[src/rtl/bcd_tick_counter_if.sv]
// bcd_tick_counter_if: control and count bundle between the BCD tick counter
// and its neighbours. The optional seg bundle member exists only when
// BCD_TICK_SEG7_EN is defined.
interface bcd_tick_counter_if #(
   parameter int DIGITS = 2
) ();
   logic                  tick_in;
   logic                  en;
   logic                  up;
   logic                  load;
   logic [4*DIGITS-1:0]   load_val;
   logic [4*DIGITS-1:0]   bcd;
   logic                  tc;
`ifdef BCD_TICK_SEG7_EN
   logic [7*DIGITS-1:0]   seg;
`endif

   // Driver side: produces tick/control, observes the count.
   modport master (
      output tick_in,
      output en,
      output up,
      output load,
      output load_val,
`ifdef BCD_TICK_SEG7_EN
      input  seg,
`endif
      input  bcd,
      input  tc
   );

   // Counter side.
   modport slave (
      input  tick_in,
      input  en,
      input  up,
      input  load,
      input  load_val,
`ifdef BCD_TICK_SEG7_EN
      output seg,
`endif
      output bcd,
      output tc
   );
endinterface

[src/rtl/bcd_tick_counter.sv]
// bcd_tick_counter: multi-digit BCD up/down counter advanced by rising edges
// of a slow divided square wave. Load has priority over counting; tc pulses
// for one cycle when the count wraps in either direction.
// Optional feature macro: BCD_TICK_SEG7_EN adds a registered, active-low
// seven-segment decode (g..a per digit) that trails bcd by one cycle.
module bcd_tick_counter #(
   parameter int DIGITS = 2
) (
   input  logic              clk,
   input  logic              rst,      // asynchronous, active-low
   bcd_tick_counter_if.slave bus
);

   localparam int W = 4 * DIGITS;

   logic          tick_s1_q, tick_s1_d;
   logic          tick_s2_q, tick_s2_d;
   logic          step;
   logic [W-1:0]  bcd_q, bcd_d;
   logic          tc_q, tc_d;

   logic [W-1:0]  inc_val;
   logic [W-1:0]  dec_val;
   logic [W-1:0]  load_clean;
   logic [DIGITS:0] carry;
   logic [DIGITS:0] borrow;

   assign step      = tick_s1_q & ~tick_s2_q;
   assign carry[0]  = 1'b1;
   assign borrow[0] = 1'b1;

   // Per-digit ripple: a digit changes only when every lower digit wrapped.
   // carry[DIGITS] / borrow[DIGITS] therefore flag the all-9 / all-0 wrap.
   genvar gi;
   generate
      for (gi = 0; gi < DIGITS; gi++) begin : g_digit
         logic [3:0] dig;
         logic [3:0] ld;
         assign dig = bcd_q[4*gi +: 4];
         assign ld  = bus.load_val[4*gi +: 4];

         assign inc_val[4*gi +: 4] = !carry[gi]    ? dig :
                                     (dig == 4'd9) ? 4'd0 : dig + 4'd1;
         assign carry[gi+1]        = carry[gi] & (dig == 4'd9);

         assign dec_val[4*gi +: 4] = !borrow[gi]   ? dig :
                                     (dig == 4'd0) ? 4'd9 : dig - 4'd1;
         assign borrow[gi+1]       = borrow[gi] & (dig == 4'd0);

         // Non-decimal nibbles are forced to 0 so bcd never holds >9.
         assign load_clean[4*gi +: 4] = (ld > 4'd9) ? 4'd0 : ld;
      end
   endgenerate

   // Next-state: edge-detect shift, then load > enabled step > hold.
   always_comb begin
      tick_s1_d = bus.tick_in;
      tick_s2_d = tick_s1_q;
      bcd_d     = bcd_q;
      tc_d      = 1'b0;
      if (bus.load) begin
         bcd_d = load_clean;
      end else if (step && bus.en) begin
         if (bus.up) begin
            bcd_d = inc_val;
            tc_d  = carry[DIGITS];
         end else begin
            bcd_d = dec_val;
            tc_d  = borrow[DIGITS];
         end
      end
   end

   // State registers with asynchronous clear.
   always_ff @(posedge clk or negedge rst) begin
      if (!rst) begin
         tick_s1_q <= 1'b0;
         tick_s2_q <= 1'b0;
         bcd_q     <= '0;
         tc_q      <= 1'b0;
      end else begin
         tick_s1_q <= tick_s1_d;
         tick_s2_q <= tick_s2_d;
         bcd_q     <= bcd_d;
         tc_q      <= tc_d;
      end
   end

   assign bus.bcd = bcd_q;
   assign bus.tc  = tc_q;

`ifdef BCD_TICK_SEG7_EN
   logic [7*DIGITS-1:0] seg_q, seg_d;

   // Active-low g..a pattern for one decimal digit.
   function automatic logic [6:0] seg7(input logic [3:0] d);
      logic [6:0] s;
      case (d)
         4'd0:    s = 7'b1000000;
         4'd1:    s = 7'b1111001;
         4'd2:    s = 7'b0100100;
         4'd3:    s = 7'b0110000;
         4'd4:    s = 7'b0011001;
         4'd5:    s = 7'b0010010;
         4'd6:    s = 7'b0000010;
         4'd7:    s = 7'b1111000;
         4'd8:    s = 7'b0000000;
         4'd9:    s = 7'b0010000;
         default: s = 7'b1111111;
      endcase
      return s;
   endfunction

   // Decode the registered count, so seg trails bcd by one cycle.
   always_comb begin
      seg_d = '1;
      for (int i = 0; i < DIGITS; i++) begin
         seg_d[7*i +: 7] = seg7(bcd_q[4*i +: 4]);
      end
   end

   // Segment register; blank after reset.
   always_ff @(posedge clk or negedge rst) begin
      if (!rst) begin
         seg_q <= '1;
      end else begin
         seg_q <= seg_d;
      end
   end

   assign bus.seg = seg_q;
`endif

endmodule

[src/flat_wrapper.sv]
// flat-port wrapper written by rule: the top's interface ports become plain ports
module bcd_tick_counter_flat 
#(
   parameter int DIGITS = 2
)
  (clk, rst, bus_tick_in, bus_en, bus_up, bus_load, bus_load_val, bus_bcd, bus_tc);
  bcd_tick_counter_if #(.DIGITS(DIGITS)) bus_i ();
  input  logic clk;
  input  logic rst;
  input wire logic [$bits(bus_i.tick_in)-1:0] bus_tick_in;
  input wire logic [$bits(bus_i.en)-1:0] bus_en;
  input wire logic [$bits(bus_i.up)-1:0] bus_up;
  input wire logic [$bits(bus_i.load)-1:0] bus_load;
  input wire logic [$bits(bus_i.load_val)-1:0] bus_load_val;
  output wire logic [$bits(bus_i.bcd)-1:0] bus_bcd;
  output wire logic [$bits(bus_i.tc)-1:0] bus_tc;
  assign bus_i.tick_in = bus_tick_in;
  assign bus_i.en = bus_en;
  assign bus_i.up = bus_up;
  assign bus_i.load = bus_load;
  assign bus_i.load_val = bus_load_val;
  assign bus_bcd = bus_i.bcd;
  assign bus_tc = bus_i.tc;
  bcd_tick_counter #(.DIGITS(DIGITS)) u_core (.clk(clk), .rst(rst), .bus(bus_i));
endmodule
[config.mk]
export PLATFORM = asap7
export DESIGN_NAME = bcd_tick_counter_flat
export DESIGN_NICKNAME = d
export VERILOG_FILES = /design/src/rtl/bcd_tick_counter_if.sv /design/src/rtl/bcd_tick_counter.sv /design/src/flat_wrapper.sv
export SDC_FILE = /design/constraint.sdc
export NUM_CORES = 1
export LEC_CHECK = 0
export BUFFER_PORTS_ARGS = -buffer_cell BUFx2_ASAP7_75t_R
export CAP_MARGIN = 0
export CORE_MARGIN = 1.5
export CORE_UTILIZATION = 49
export CORNER = TC
export CTS_CLUSTER_DIAMETER = 50
export DETAILED_ROUTE_END_ITERATION = 12
export PLACE_DENSITY = 0.77
export REMOVE_ABC_BUFFERS = 1
export SETUP_SLACK_MARGIN = 15.0
export SLEW_MARGIN = 20
export SYNTH_ARGS = -nofsm -noshare
export SYNTH_HDL_FRONTEND = slang
export SYNTH_SLANG_ARGS = --single-unit
[constraint.sdc]
# times in ps, capacitances in fF
create_clock -name clk -period 240 [get_ports clk]
set_input_delay 72 -clock clk [delete_from_list [all_inputs] [get_ports clk]]
set_output_delay 72 -clock clk [all_outputs]
set_load 5 [all_outputs]
* After elaboration in Yosys (flattened, before gate mapping)
Cells that the tools add are included.
** Operators by class
- Add/subtract/negate cells :: 4
- Order comparisons :: 2
- Equality and inequality tests :: 3
- Muxes and demuxes :: 14
- Bitwise gates (word level) :: 4
- Reduce and logical (&&, ||, !) cells :: 6
** Operators with widths (count)
- 2-to-1 mux 4 bit :: 8
- 2-to-1 mux 8 bit :: 3
- adder 4 x 1 -> 4 bit (second input constant) :: 2
- equality test 4 bit (second input constant) :: 2
- > comparator 4 bit (second input constant) :: 2
- zero test 4 bit :: 2
- subtractor 4 x 1 -> 4 bit (second input constant) :: 2
- bitwise AND 1 bit :: 3
- 2-to-1 mux 1 bit :: 3
- inequality test 3 x 1 -> 1 bit (second input constant) :: 1
- AND reduction 3 bit :: 1
- nonzero test 3 bit :: 1
- nonzero test 2 bit :: 1
- logical AND 1 bit :: 1
- inverter 1 bit :: 1
** Storage, ports and cells
- Bits in registers :: 11
- Input port bits :: 14
- Output and inout port bits :: 9
- Word-level logic and storage cells :: 38

* Depth between registers and ports, before layout
Gate-level depths: netlist of run 1.
- Depth in word-level cells :: 6
- Depth in mapped cells :: 6
- Depth with buffers taken out :: 5

* Worst setup path after synthesis of run 1
Ideal clock, no wire load.
- Kind :: register -> register
- Start :: register u_core.bcd_q[1] (netlist: u_core.bus.bcd[1])
- End :: register u_core.bcd_q[1] (netlist: u_core.bus.bcd[1])
- Library setup time :: 7.7 ps
- Data arrival time :: 250.2 ps
- Data required time :: 232.3 ps
- Slack :: -17.9 ps
- Stages on the path, launching flop included :: 6
- Buffers on the path :: 0
- Clock period less this slack :: 257.9 ps
- Cells stage by stage :: DFFASRHQNx1 INVx4 OR4x1 OA211x2 OR4x1 AND2x4
** Between the ends
- Word-level cells in the longest chain between the ends :: 5
- Elaborated cells on any way between the ends :: 9
- Those cells by class :: 2 x add/sub; 1 x eq/ne; 5 x mux; 1 x reduce/logical
** Ends and longest elaborated chain
- from (decl) :: RTL line bcd_tick_counter.sv:19 : logic [W-1:0] bcd_q, bcd_d;
- from (signal assigned) :: RTL line bcd_tick_counter.sv:79 : bcd_q <= '0;
- from (signal assigned) :: RTL line bcd_tick_counter.sv:84 : bcd_q <= bcd_d;
- subtractor 4 x 1 -> 4 bit, or another cell as far along :: RTL line bcd_tick_counter.sv:47 : (dig == 4'd0) ? 4'd9 : dig - 4'd1;
- 2-to-1 mux 4 bit, on equally long branches :: RTL line bcd_tick_counter.sv:47, bcd_tick_counter.sv:43
- 2-to-1 mux 8 bit * :: RTL line bcd_tick_counter.sv:64 : if (bus.up) begin
- 2-to-1 mux 8 bit * :: RTL line bcd_tick_counter.sv:63 : end else if (step && bus.en) begin
- 2-to-1 mux 8 bit * :: RTL line bcd_tick_counter.sv:61 : if (bus.load) begin
Every way passes the cells marked *; elsewhere a longest branch is shown, timed or not. The select of a mux whose other input is x is not followed.
A chain may end at the register's enable or synchronous reset.

* Worst setup path after layout of run 1
- Start :: register u_core.bcd_q[0] (netlist: u_core.bus.bcd[0])
- End :: register u_core.bcd_q[6] (netlist: u_core.bus.bcd[6])
** Between the ends
- Word-level cells in the longest chain between the ends :: 3
- Elaborated cells on any way between the ends :: 5
- Those cells by class :: 2 x eq/ne; 3 x reduce/logical
** Ends and longest elaborated chain (RTL line)
- equality test 4 bit / zero test 4 bit (equally long branches) :: bcd_tick_counter.sv:44, bcd_tick_counter.sv:48
- inequality test 3 x 1 -> 1 bit (no line) / nonzero test 3 bit (equally long branches)
- AND reduction 3 bit (no line) *
Every way passes the cells marked *; elsewhere a longest branch is shown, timed or not.

==> results of run 1 <==
## critical path: stages, from the launching register on
cell and delay [ps]:
DFFASRHQNx1 62, BUFx3 22, AND4x2 39, OR3x1 19, OA21x2 29, AND3x1 30
AO221x1 27
## stage by stage
step / utilization [%] / TNS [ps] / total power, W
finish: 79.9 / -19.6 / 0.000286
global route: 79.9 / -53.2 / 0.000293
CTS: 77.4 / -1.57 / 0.000267
detailed placement: 67.6 / -19.5 / 0.000198
global placement: 67.6 / -7.33 / 0.000196
floorplan: - / -55.5 / 0.000155
## Yosys cell counts, drive strengths merged
master,number,area [um^2]
OR2,1,0.0875
OR4,2,0.204
AND4,3,0.321
BUF,7,0.554
AND3,11,0.962
NAND2,4,0.350
AOI22,1,0.146
AO21,12,1.05
AND5,1,0.117
NOR3,1,0.160
AO222,2,0.350
AO32,2,0.233
OA21,6,0.612
AOI211,2,0.350
OR3,3,0.262
AO221,3,0.437
INV,14,0.729
NOR2,6,0.525
AO22,1,0.131
OAI21,2,0.233
OA211,5,0.583
TIEHI,1,0.0437
XNOR2,1,0.160
NAND3,1,0.160
DFFASRHQN,11,4.17
AND2,7,0.671
## cell type report
| class | count | area (um^2) | share of cell area, % |
|---|---|---|---|
| clock buffer | 4 | 0.292 | 1.36 |
| multi-input combinational | 77 | 8.35 | 38.9 |
| tap | 38 | 1.11 | 5.16 |
| inverter | 14 | 0.816 | 3.80 |
| tie | 11 | 0.481 | 2.24 |
| sequential | 11 | 4.17 | 19.4 |
| timing repair buffer | 63 | 6.24 | 29.1 |
## cells by family (layout without fill, tap and decap cells)
kind of cell	after synthesis	count (layout)	synth area share, %
xor gates and xnor gates	1	1	1.18
other	1	11	0.322
buffers and inverters	21	81	9.43
and+or+nand+nor	40	40	28.1
DFF	11	11	30.7
AOI/OAI and AO/OA	36	36	30.3
## routing by layer
| metal | vias to the layer above | wire [um] |
|---|---|---|
| M4 | 16 | 59 |
| M5 | 0 | 6 |
| M7 | - | 0 |
| M1 | 526 | - |
| M6 | 0 | 0 |
| M3 | 123 | 208 |
| M2 | 762 | 140 |
## what timing repair did
item / 4_1_cts / 5_1_grt
pin swaps: 9 / 7
setup buffers: 17 / 3
endpoints found under the setup margin: 15 / 16
gates resized for setup: 29 / 13
hold buffers: 0 / 0
## where the power goes
| group | switching [W] | internal, W |
|---|---|---|
| Combinational | 0.0000867 | 0.000102 |
| Sequential | 0.00000813 | 0.0000530 |
| Clock | 0.0000195 | 0.0000169 |
## flip-flops by register name (all words and copies together), names as in the netlist
name,cells
u_core.tick_s1_q,1
u_core.bus.bcd,8
u_core.tick_s2_q,1
u_core.bus.tc,1
## path summary, 6_finish.rpt
kind,from,end,slack (ps),cells past startpoint
hold / removal,rst,u_core.tick_s1_q,27,1
setup / recovery,u_core.bus.bcd[0],u_core.bus.bcd[6],-5,6
max in group asynchronous,rst,u_core.bus.bcd[5],196,1
hold reg to reg,u_core.tick_s1_q,u_core.tick_s2_q,52,1
min in group clk,bus_tick_in,u_core.tick_s1_q,29,1
setup reg to reg,u_core.bus.bcd[0],u_core.bus.bcd[6],-5,6
==> out/qor.yml, run 1 <==
timing:
  setup_ws_ps: -4.74
  slew_violations: 0
  whs_ps: 27.0
  period_needed_ps: 245
  fin_skew_ps: 2.72
  grt_setup_unrepaired: "yes"
  max_freq_mhz: 4090
  worst-slew-pin-transition_ps: 59.4
  slew_headroom_pct: 81.4
  fin_crit_sh_pct: 102
  hold_violations: 0
  setup_viol: 6
routing:
  wl_per_cell_um: 1.90
  drt_first_iter_violations: 53
  firstDrtPassIters: 4
  vias: 1427
  vias_per_cell: 6.55
  ant_nets: 0
  drc: 0
  routed_wl_um: 414
global_routing:
  use_m4_pct: 2.18
  grtUsagem2_pct: 16.8
  grt_pass1_vias: 1309
  grt_usage_pct: 7.26
  grt_pass1_wl_um: 641
  overflow: 0
  grt_busiest_layer: "M2"
  use_m3_pct: 15.0
  grt_start_max_net_pins: 12
final_layout:
  final_nets: 195
  drive_above_1_share_pct: 56.1
  fillers: 116
  final_cell_area_um2: 21.5
  final_common_cell: "BUFx3"
  areaGrowthSynthToFinish_pct: 57.8
  final_cell_mix: "BUFx3 (35), BUFx2 (18), BUFx6f (13), AO21x1 (12)"
  instances_no_fill: 218
  antenna_cells: 0
clock_network:
  cts_tree: "built"
  htree_levels: 1
  clockBufferDepth: 2
  clk_pin_slew_ps: 23
  clock-root-buffer: "BUFx2"
  cts_made_buffers: 3
  numClockSinks: 11
  insertion_delay_ps: 41
logic_synthesis:
  syn_inst: 110
  yosys_register_bits: 11
  syn_area_um2: 13.6
  yosysWarnings: 1
  avgSynthCellArea_um2: 0.124
  yosysUniqueCellTypes: 32
  seq_area_frac_synth_pct: 30.7
power_and_ir_drop:
  vdd_drop_max_mv: 8.70
  p_leak_nw: 18.6
  powerDensity_nw_per_um2: 13300
place:
  place_inst: 194
  place.gp.congestion: 0.513
  io_buffers: 22
  dp_slack_ps: -5.62
  dp_hpwl_um: 278
  post_dp_cell_area_um2: 18.2
floorplan:
  dieArea_um2: 68.4
  core_um2: 26.9
  io_pins: 23
  initial_core_util_pct: 50.6
  rows: 19
  die_w_um: 8.27
  dieHeight_um: 8.27
min_path:
  hp-class: "input port to async pin"
critical_path:
  path_class: "register to register"
  critPathLaunchType: "register"
  required_ps: 264
  critical_path_arrival_ps: 269
  path_max_fanout: 4
  end_kind: "register"
status:
  status: "finished, violations left"
  violations: "negative setup slack"
flow_run:
  drv_cap: 0
No activity file was read; power rests on OpenSTA's default activity.
==> run 2: changes to the inputs <==
--- a/config.mk
+++ b/config.mk
@@ -5,10 +5,10 @@
 export SDC_FILE = /design/constraint.sdc
 export NUM_CORES = 1
 export LEC_CHECK = 0
+export ABC_AREA = 1
 export BUFFER_PORTS_ARGS = -buffer_cell BUFx2_ASAP7_75t_R
 export CAP_MARGIN = 0
-export CORE_MARGIN = 1.5
-export CORE_UTILIZATION = 49
+export CORE_UTILIZATION = 50
 export CORNER = TC
 export CTS_CLUSTER_DIAMETER = 50
 export DETAILED_ROUTE_END_ITERATION = 12
==> run 2 against run 1 <==
Cell area increased by 7.5%. Register-to-register slack improved by 17 ps. Power fell by 10%. Global-route usage is 0.061 points lower. Largest cell class unchanged. Routed wire length down 19%. The flow now finishes without violations. Area after synthesis grew 23%.
==> out/qor.yml, run 2 <==
timing:
  hold_violations: 0
  slew_violations: 0
  whs_ps: 28.0
  period_needed_ps: 230
  tns_ps: 0
  max_freq_mhz: 4350
  fin_skew_ps: 2.79
  worst-slew-pin-transition_ps: 62.6
  grt_setup_unrepaired: "yes"
  fin_crit_sh_pct: 95.9
  setup_ws_ps: 9.94
  setup_viol: 0
  slew_headroom_pct: 80.5
place:
  dp_hpwl_um: 265
  post_dp_cell_area_um2: 20.1
  place.gp.congestion: 0.496
  dp_slack_ps: 2.43
  io_buffers: 22
clock_network:
  htree_levels: 1
  cts_hold_buf: 0
  clockBufferDepth: 2
  clk_pin_slew_ps: 23
  cts_tree: "built"
  cts_made_buffers: 3
  insertion_delay_ps: 41
  numClockSinks: 11
  clock-root-buffer: "BUFx2"
critical_path:
  critical_path.cell_chain: "BUFx3, INVx2, BUFx6f"
  critPathLaunchType: "register"
  critical_path_arrival_ps: 158
  max_stage_delay_ps: 65
  end_kind: "output pin"
  path_class: "register to output pin"
  required_ps: 168
  cp_slowest_cell: "DFFASRHQNx1"
  path_max_fanout: 2
final_layout:
  areaGrowthSynthToFinish_pct: 37.3
  final_cell_area_um2: 23.1
  largest_register_ffs: 8
  final_common_cell: "BUFx3"
  final_cell_mix: "BUFx3 (28), BUFx2 (18), AOI21x1 (15), NOR2x1 (13), INVx1 (12)"
  antenna_cells: 0
  final_nets: 209
  drive_above_1_share_pct: 45.4
floorplan:
  io_pins: 23
  die_w_um: 7.80
  rows: 21
  dieHeight_um: 7.80
  dieArea_um2: 60.8
  initial_core_util_pct: 51.8
  core_um2: 32.5
power_and_ir_drop:
  finalPower_w: 0.000257
  p_leak_nw: 18.3
  powerDensity_nw_per_um2: 11100
  vdd_drop_max_mv: 6.21
logic_synthesis:
  synth_top_area_cell: "DFFASRHQNx1"
  synthArstFlopShare_pct: 100
  synth_top_cell_area_share_pct: 24.8
  syn_area_um2: 16.8
  synth.most_common_cell: "AOI21x1"
  yosysUniqueCellTypes: 26
  synthFlopType: "DFFASRHQNx1"
  avgSynthCellArea_um2: 0.124
  yosys-top-cells-area: "DFFASRHQNx1 (25%), AOI21x1 (10%), OAI21x1 (7.6%)"
  yosys_register_bits: 11
  synth_common_cells: "AOI21x1 (15), INVx1 (14), NOR2x1 (13)"
  yosysWarnings: 1
  syn_inst: 136
  seq_area_frac_synth_pct: 24.8
routing:
  routedLengthm2_um: 118
  drt_first_iter_violations: 6
  routed-wl-m4_um: 25
  drc: 0
  wl_m3_um: 181
  vias: 1340
  routed_wl_um: 334
  firstDrtPassIters: 2
  wl_per_cell_um: 1.42
  ant_nets: 0
  vias_per_cell: 5.68
status:
  status: "finished, final reports clean"
global_routing:
  grt_start_max_net_pins: 12
  grt_usage_pct: 7.20
  grt_pass1_vias: 1246
  overflow: 0
  grt_pass1_wl_um: 552
flow_run:
  drv_cap: 0
min_path:
  hp-class: "input port to async pin"
## run 2: cell types whose count changed in the layout (fill, tap and decap cells not counted), moves of 4 or more
cell / change
INVx2: +4
AND3x1: -6
OA211x2: -5
AO21x1: -4
NAND2x2: +5
OAI21x1: +9
BUFx3: -7
NAND2x1: +6
NOR2x1: +8
INVx1: +6
AOI21x1: +15
## run 2: cell type report
cell class / instances / area, um^2
Sequential cell: 11 / 4.17
Clock buffer: 4 / 0.292
Inverter: 23 / 1.24
Fill cell: 177 / 9.39
Timing Repair Buffer: 53 / 5.19
Multi-Input combinational cell: 92 / 10.5
Tap cell: 42 / 1.22
Tie cell: 11 / 0.481
## run 2: report_power, final
part | leakage (nW) | switching (W) | internal [W] | total (W)
registers | 1.83 | 0.00000618 | 0.0000498 | 0.0000560
logic | 16.2 | 0.0000912 | 0.0000732 | 0.000164
clock network | 0.273 | 0.0000194 | 0.0000169 | 0.0000363
total | 18.3 | 0.000117 | 0.000140 | 0.000257
## run 2: cell families after synthesis
family | synth area share, %
compound gates | 26.9
other cells | 0.260
xor+xnor | 2.00
buf+inv | 13.4
flops | 24.8
simple gates | 32.6
## run 2: layer usage
layer / global-route usage (%) / up-vias / share of wire [%]
M7: 0 / - / 0
M6: 0 / 0 / 0
M5: 1.82 / 0 / 2.4
M4: 2.31 / 14 / 7.5
M3: 15.8 / 60 / 54
M2: 14.9 / 731 / 35
M1: - / 535 / -
## run 2: path summary, 6_finish.rpt
kind | start | end | slack [ps] | cells past startpoint
worst min register to register | u_core.tick_s1_q | u_core.tick_s2_q | 71 | 1
worst max register to register | u_core.bus.bcd[0] | u_core.bus.bcd[7] | 13 | 9
min in group clk | bus_tick_in | u_core.tick_s1_q | 29 | 1
worst max-delay path | u_core.bus.bcd[1] | bus_bcd[1] | 10 | 3
worst min-delay path | rst | u_core.bus.bcd[1] | 28 | 1
max in group asynchronous | rst | u_core.bus.bcd[7] | 195 | 1
## run 2: stage by stage
| stage | utilization, % | std cells |
|---|---|---|
| CTS | 68.2 | 232 |
| detailed placement | 61.9 | 212 |
| global route | 71.1 | 236 |
| global placement | 61.9 | 212 |
| finish | 71.1 | 236 |
| floorplan | - | 137 |
## run 2: critical path: cells and delay by family (launching register included)
family	cells	cell delay [ps]
buf+inv	3	51
flops	1	65
## run 2: what timing repair did
| item | CTS | global route |
|---|---|---|
| pin swaps | 6 | 7 |
| setup buffers | 16 | 4 |
| gates resized for setup | 11 | 18 |
| endpoints found under the setup margin | 9 | 14 |
==> run 3: changes to the inputs <==
--- a/config.mk
+++ b/config.mk
@@ -14,7 +14,7 @@
 export DETAILED_ROUTE_END_ITERATION = 12
 export PLACE_DENSITY = 0.77
 export REMOVE_ABC_BUFFERS = 1
-export SETUP_SLACK_MARGIN = 15.0
+export SETUP_SLACK_MARGIN = 5.0
 export SLEW_MARGIN = 20
 export SYNTH_ARGS = -nofsm -noshare
 export SYNTH_HDL_FRONTEND = slang
==> run 3 against run 2 <==
Utilization is 3.6 points lower. Non-clock buffer count is 4 lower. Routed wire length is 2.7% lower. Clock skew is 0.59 ps lower. Via count is 3.6% lower. Clock-buffer cell count stayed put. Critical path depth stayed put. Register-to-register slack hardly changed. Clock power hardly changed. Combinational power is 9% lower. Cell area is 5.1% lower. Final cell count is 1.7% lower.
==> out/qor.yml, run 3 (synthesized netlist as in run 2, its figures left out) <==
routing:
  drt_first_iter_violations: 5
  vias: 1292
  ant_nets: 0
  routed_wl_um: 325
  drc: 0
  firstDrtPassIters: 2
  vias_per_cell: 5.57
  wl_per_cell_um: 1.40
critical_path:
  cp_slowest_cell: "DFFASRHQNx1"
  path_class: "register to output pin"
  critPathLaunchType: "register"
  path_max_fanout: 2
  max_stage_delay_ps: 65
  required_ps: 168
  critical_path.cell_chain: "BUFx3, INVx2, BUFx3"
  path_delay_family: "flip-flops"
  end_kind: "output pin"
  crit_buf_inv: 3
  critical_path_arrival_ps: 160
  r2r_slack_ps: 12
  path_common_cell: "BUFx3"
timing:
  period_needed_ps: 232
  setup_ws_ps: 7.95
  max_freq_mhz: 4310
  grt_setup_unrepaired: "yes"
  fin_crit_sh_pct: 96.7
  hold_violations: 0
  setup_viol: 0
  slew_headroom_pct: 80.8
  fin_skew_ps: 2.20
  slew_violations: 0
  tns_ps: 0
  worst-slew-pin-transition_ps: 61.4
floorplan:
  initial_core_util_pct: 51.8
  dieHeight_um: 7.80
  core_um2: 32.5
  dieArea_um2: 60.8
  die_w_um: 7.80
  io_pins: 23
  rows: 21
status:
  status: "finished, final reports clean"
final_layout:
  largest_register_ffs: 8
  multi_input_area_um2: 10.3
  final_cell_mix: "BUFx3 (31), BUFx2 (20), AOI21x1 (15), NOR2x1 (13), INVx1 (12)"
  final_common_cell: "BUFx3"
  final_nets: 205
  fin_util_pct: 67.5
  final_cell_area_um2: 21.9
  areaGrowthSynthToFinish_pct: 30.4
  fillers: 185
  drive_above_1_share_pct: 43.7
  instances_no_fill: 232
  seq_area_um2: 4.17
  antenna_cells: 0
min_path:
  hp-class: "input port to async pin"
place:
  place_inst: 212
  place.gp.congestion: 0.496
  post_dp_cell_area_um2: 20.1
  io_buffers: 22
  dp_slack_ps: 2.43
  dp_hpwl_um: 265
clock_network:
  clk_pin_slew_ps: 22
  clock-root-buffer: "BUFx2"
  cts_tree: "built"
  numClockSinks: 11
  htree_levels: 1
  cts_made_buffers: 3
  clockBufferDepth: 2
  insertion_delay_ps: 41
global_routing:
  grt_pass1_wl_um: 534
  grt_pass1_vias: 1207
  overflow: 0
  grt_usage_pct: 7.00
  grt_start_max_net_pins: 12
power_and_ir_drop:
  vdd_drop_max_mv: 6.09
  p_leak_nw: 16.3
  powerDensity_nw_per_um2: 11100
flow_run:
  drv_cap: 0
run 3: changes by cell type in the layout (fill, tap and decap cells not counted):
cell | before | now
BUFx6f | 10 | 2
BUFx3 | 28 | 31
BUFx2 | 18 | 20
BUFx12f | 1 | 0
INVx2 | 8 | 9
INVx3 | 1 | 0
NAND3x1 | 2 | 3
NAND3x2 | 1 | 0
run 3: metrics by stage:
stage	power (W)	hold slack, ps
final	0.000242	28.0
after global routing	0.000251	27.4
after CTS	0.000234	29.0
after detailed placement	0.000188	71.8
after global placement	0.000186	71.5
after floorplan	0.000155	50.8
run 3: power breakdown:
part	internal (W)	total, W	leakage (nW)	switching, W
Clock	0.0000169	0.0000362	0.273	0.0000193
Sequential	0.0000498	0.0000560	1.83	0.00000619
Combinational	0.0000622	0.000150	14.2	0.0000880
Total	0.000129	0.000242	16.3	0.000114
run 3: layer usage:
metal	share of wire [%]	track usage [%]	routed length (um)	up-vias
M6	0	0	0	0
M7	0	0	0	-
M5	3.1	1.82	10	0
M3	52	14.8	169	65
M2	36	15.1	117	686
M4	8.9	2.31	29	14
M1	-	-	-	527
run 3: path summary, 6_finish.rpt:
kind	startpoint	to	depth (start not counted)
hold / removal	rst	u_core.bus.bcd[1]	1
setup reg to reg	u_core.bus.bcd[0]	u_core.bus.bcd[7]	7
hold reg to reg	u_core.tick_s1_q	u_core.tick_s2_q	1
setup / recovery	u_core.bus.bcd[1]	bus_bcd[1]	3
max in group asynchronous	rst	u_core.bus.bcd[6]	1
min in group clk	bus_tick_in	u_core.tick_s1_q	1
run 3: cell type report:
type | count | share of cell area [%]
Tap cell | 42 | 5.59
Tie cell | 11 | 2.20
Timing Repair Buffer | 49 | 19.0
Inverter | 23 | 5.59
Clock buffer | 4 | 1.33
Sequential cell | 11 | 19.0
Multi-Input combinational cell | 92 | 47.2
run 3: what timing repair did:
item | in CTS | in global routing
setup buffers | 10 | 6
pin swaps | 0 | 3
gates resized for setup | 2 | 6
setup endpoints to repair | 8 | 6
hold buffers | 0 | 0
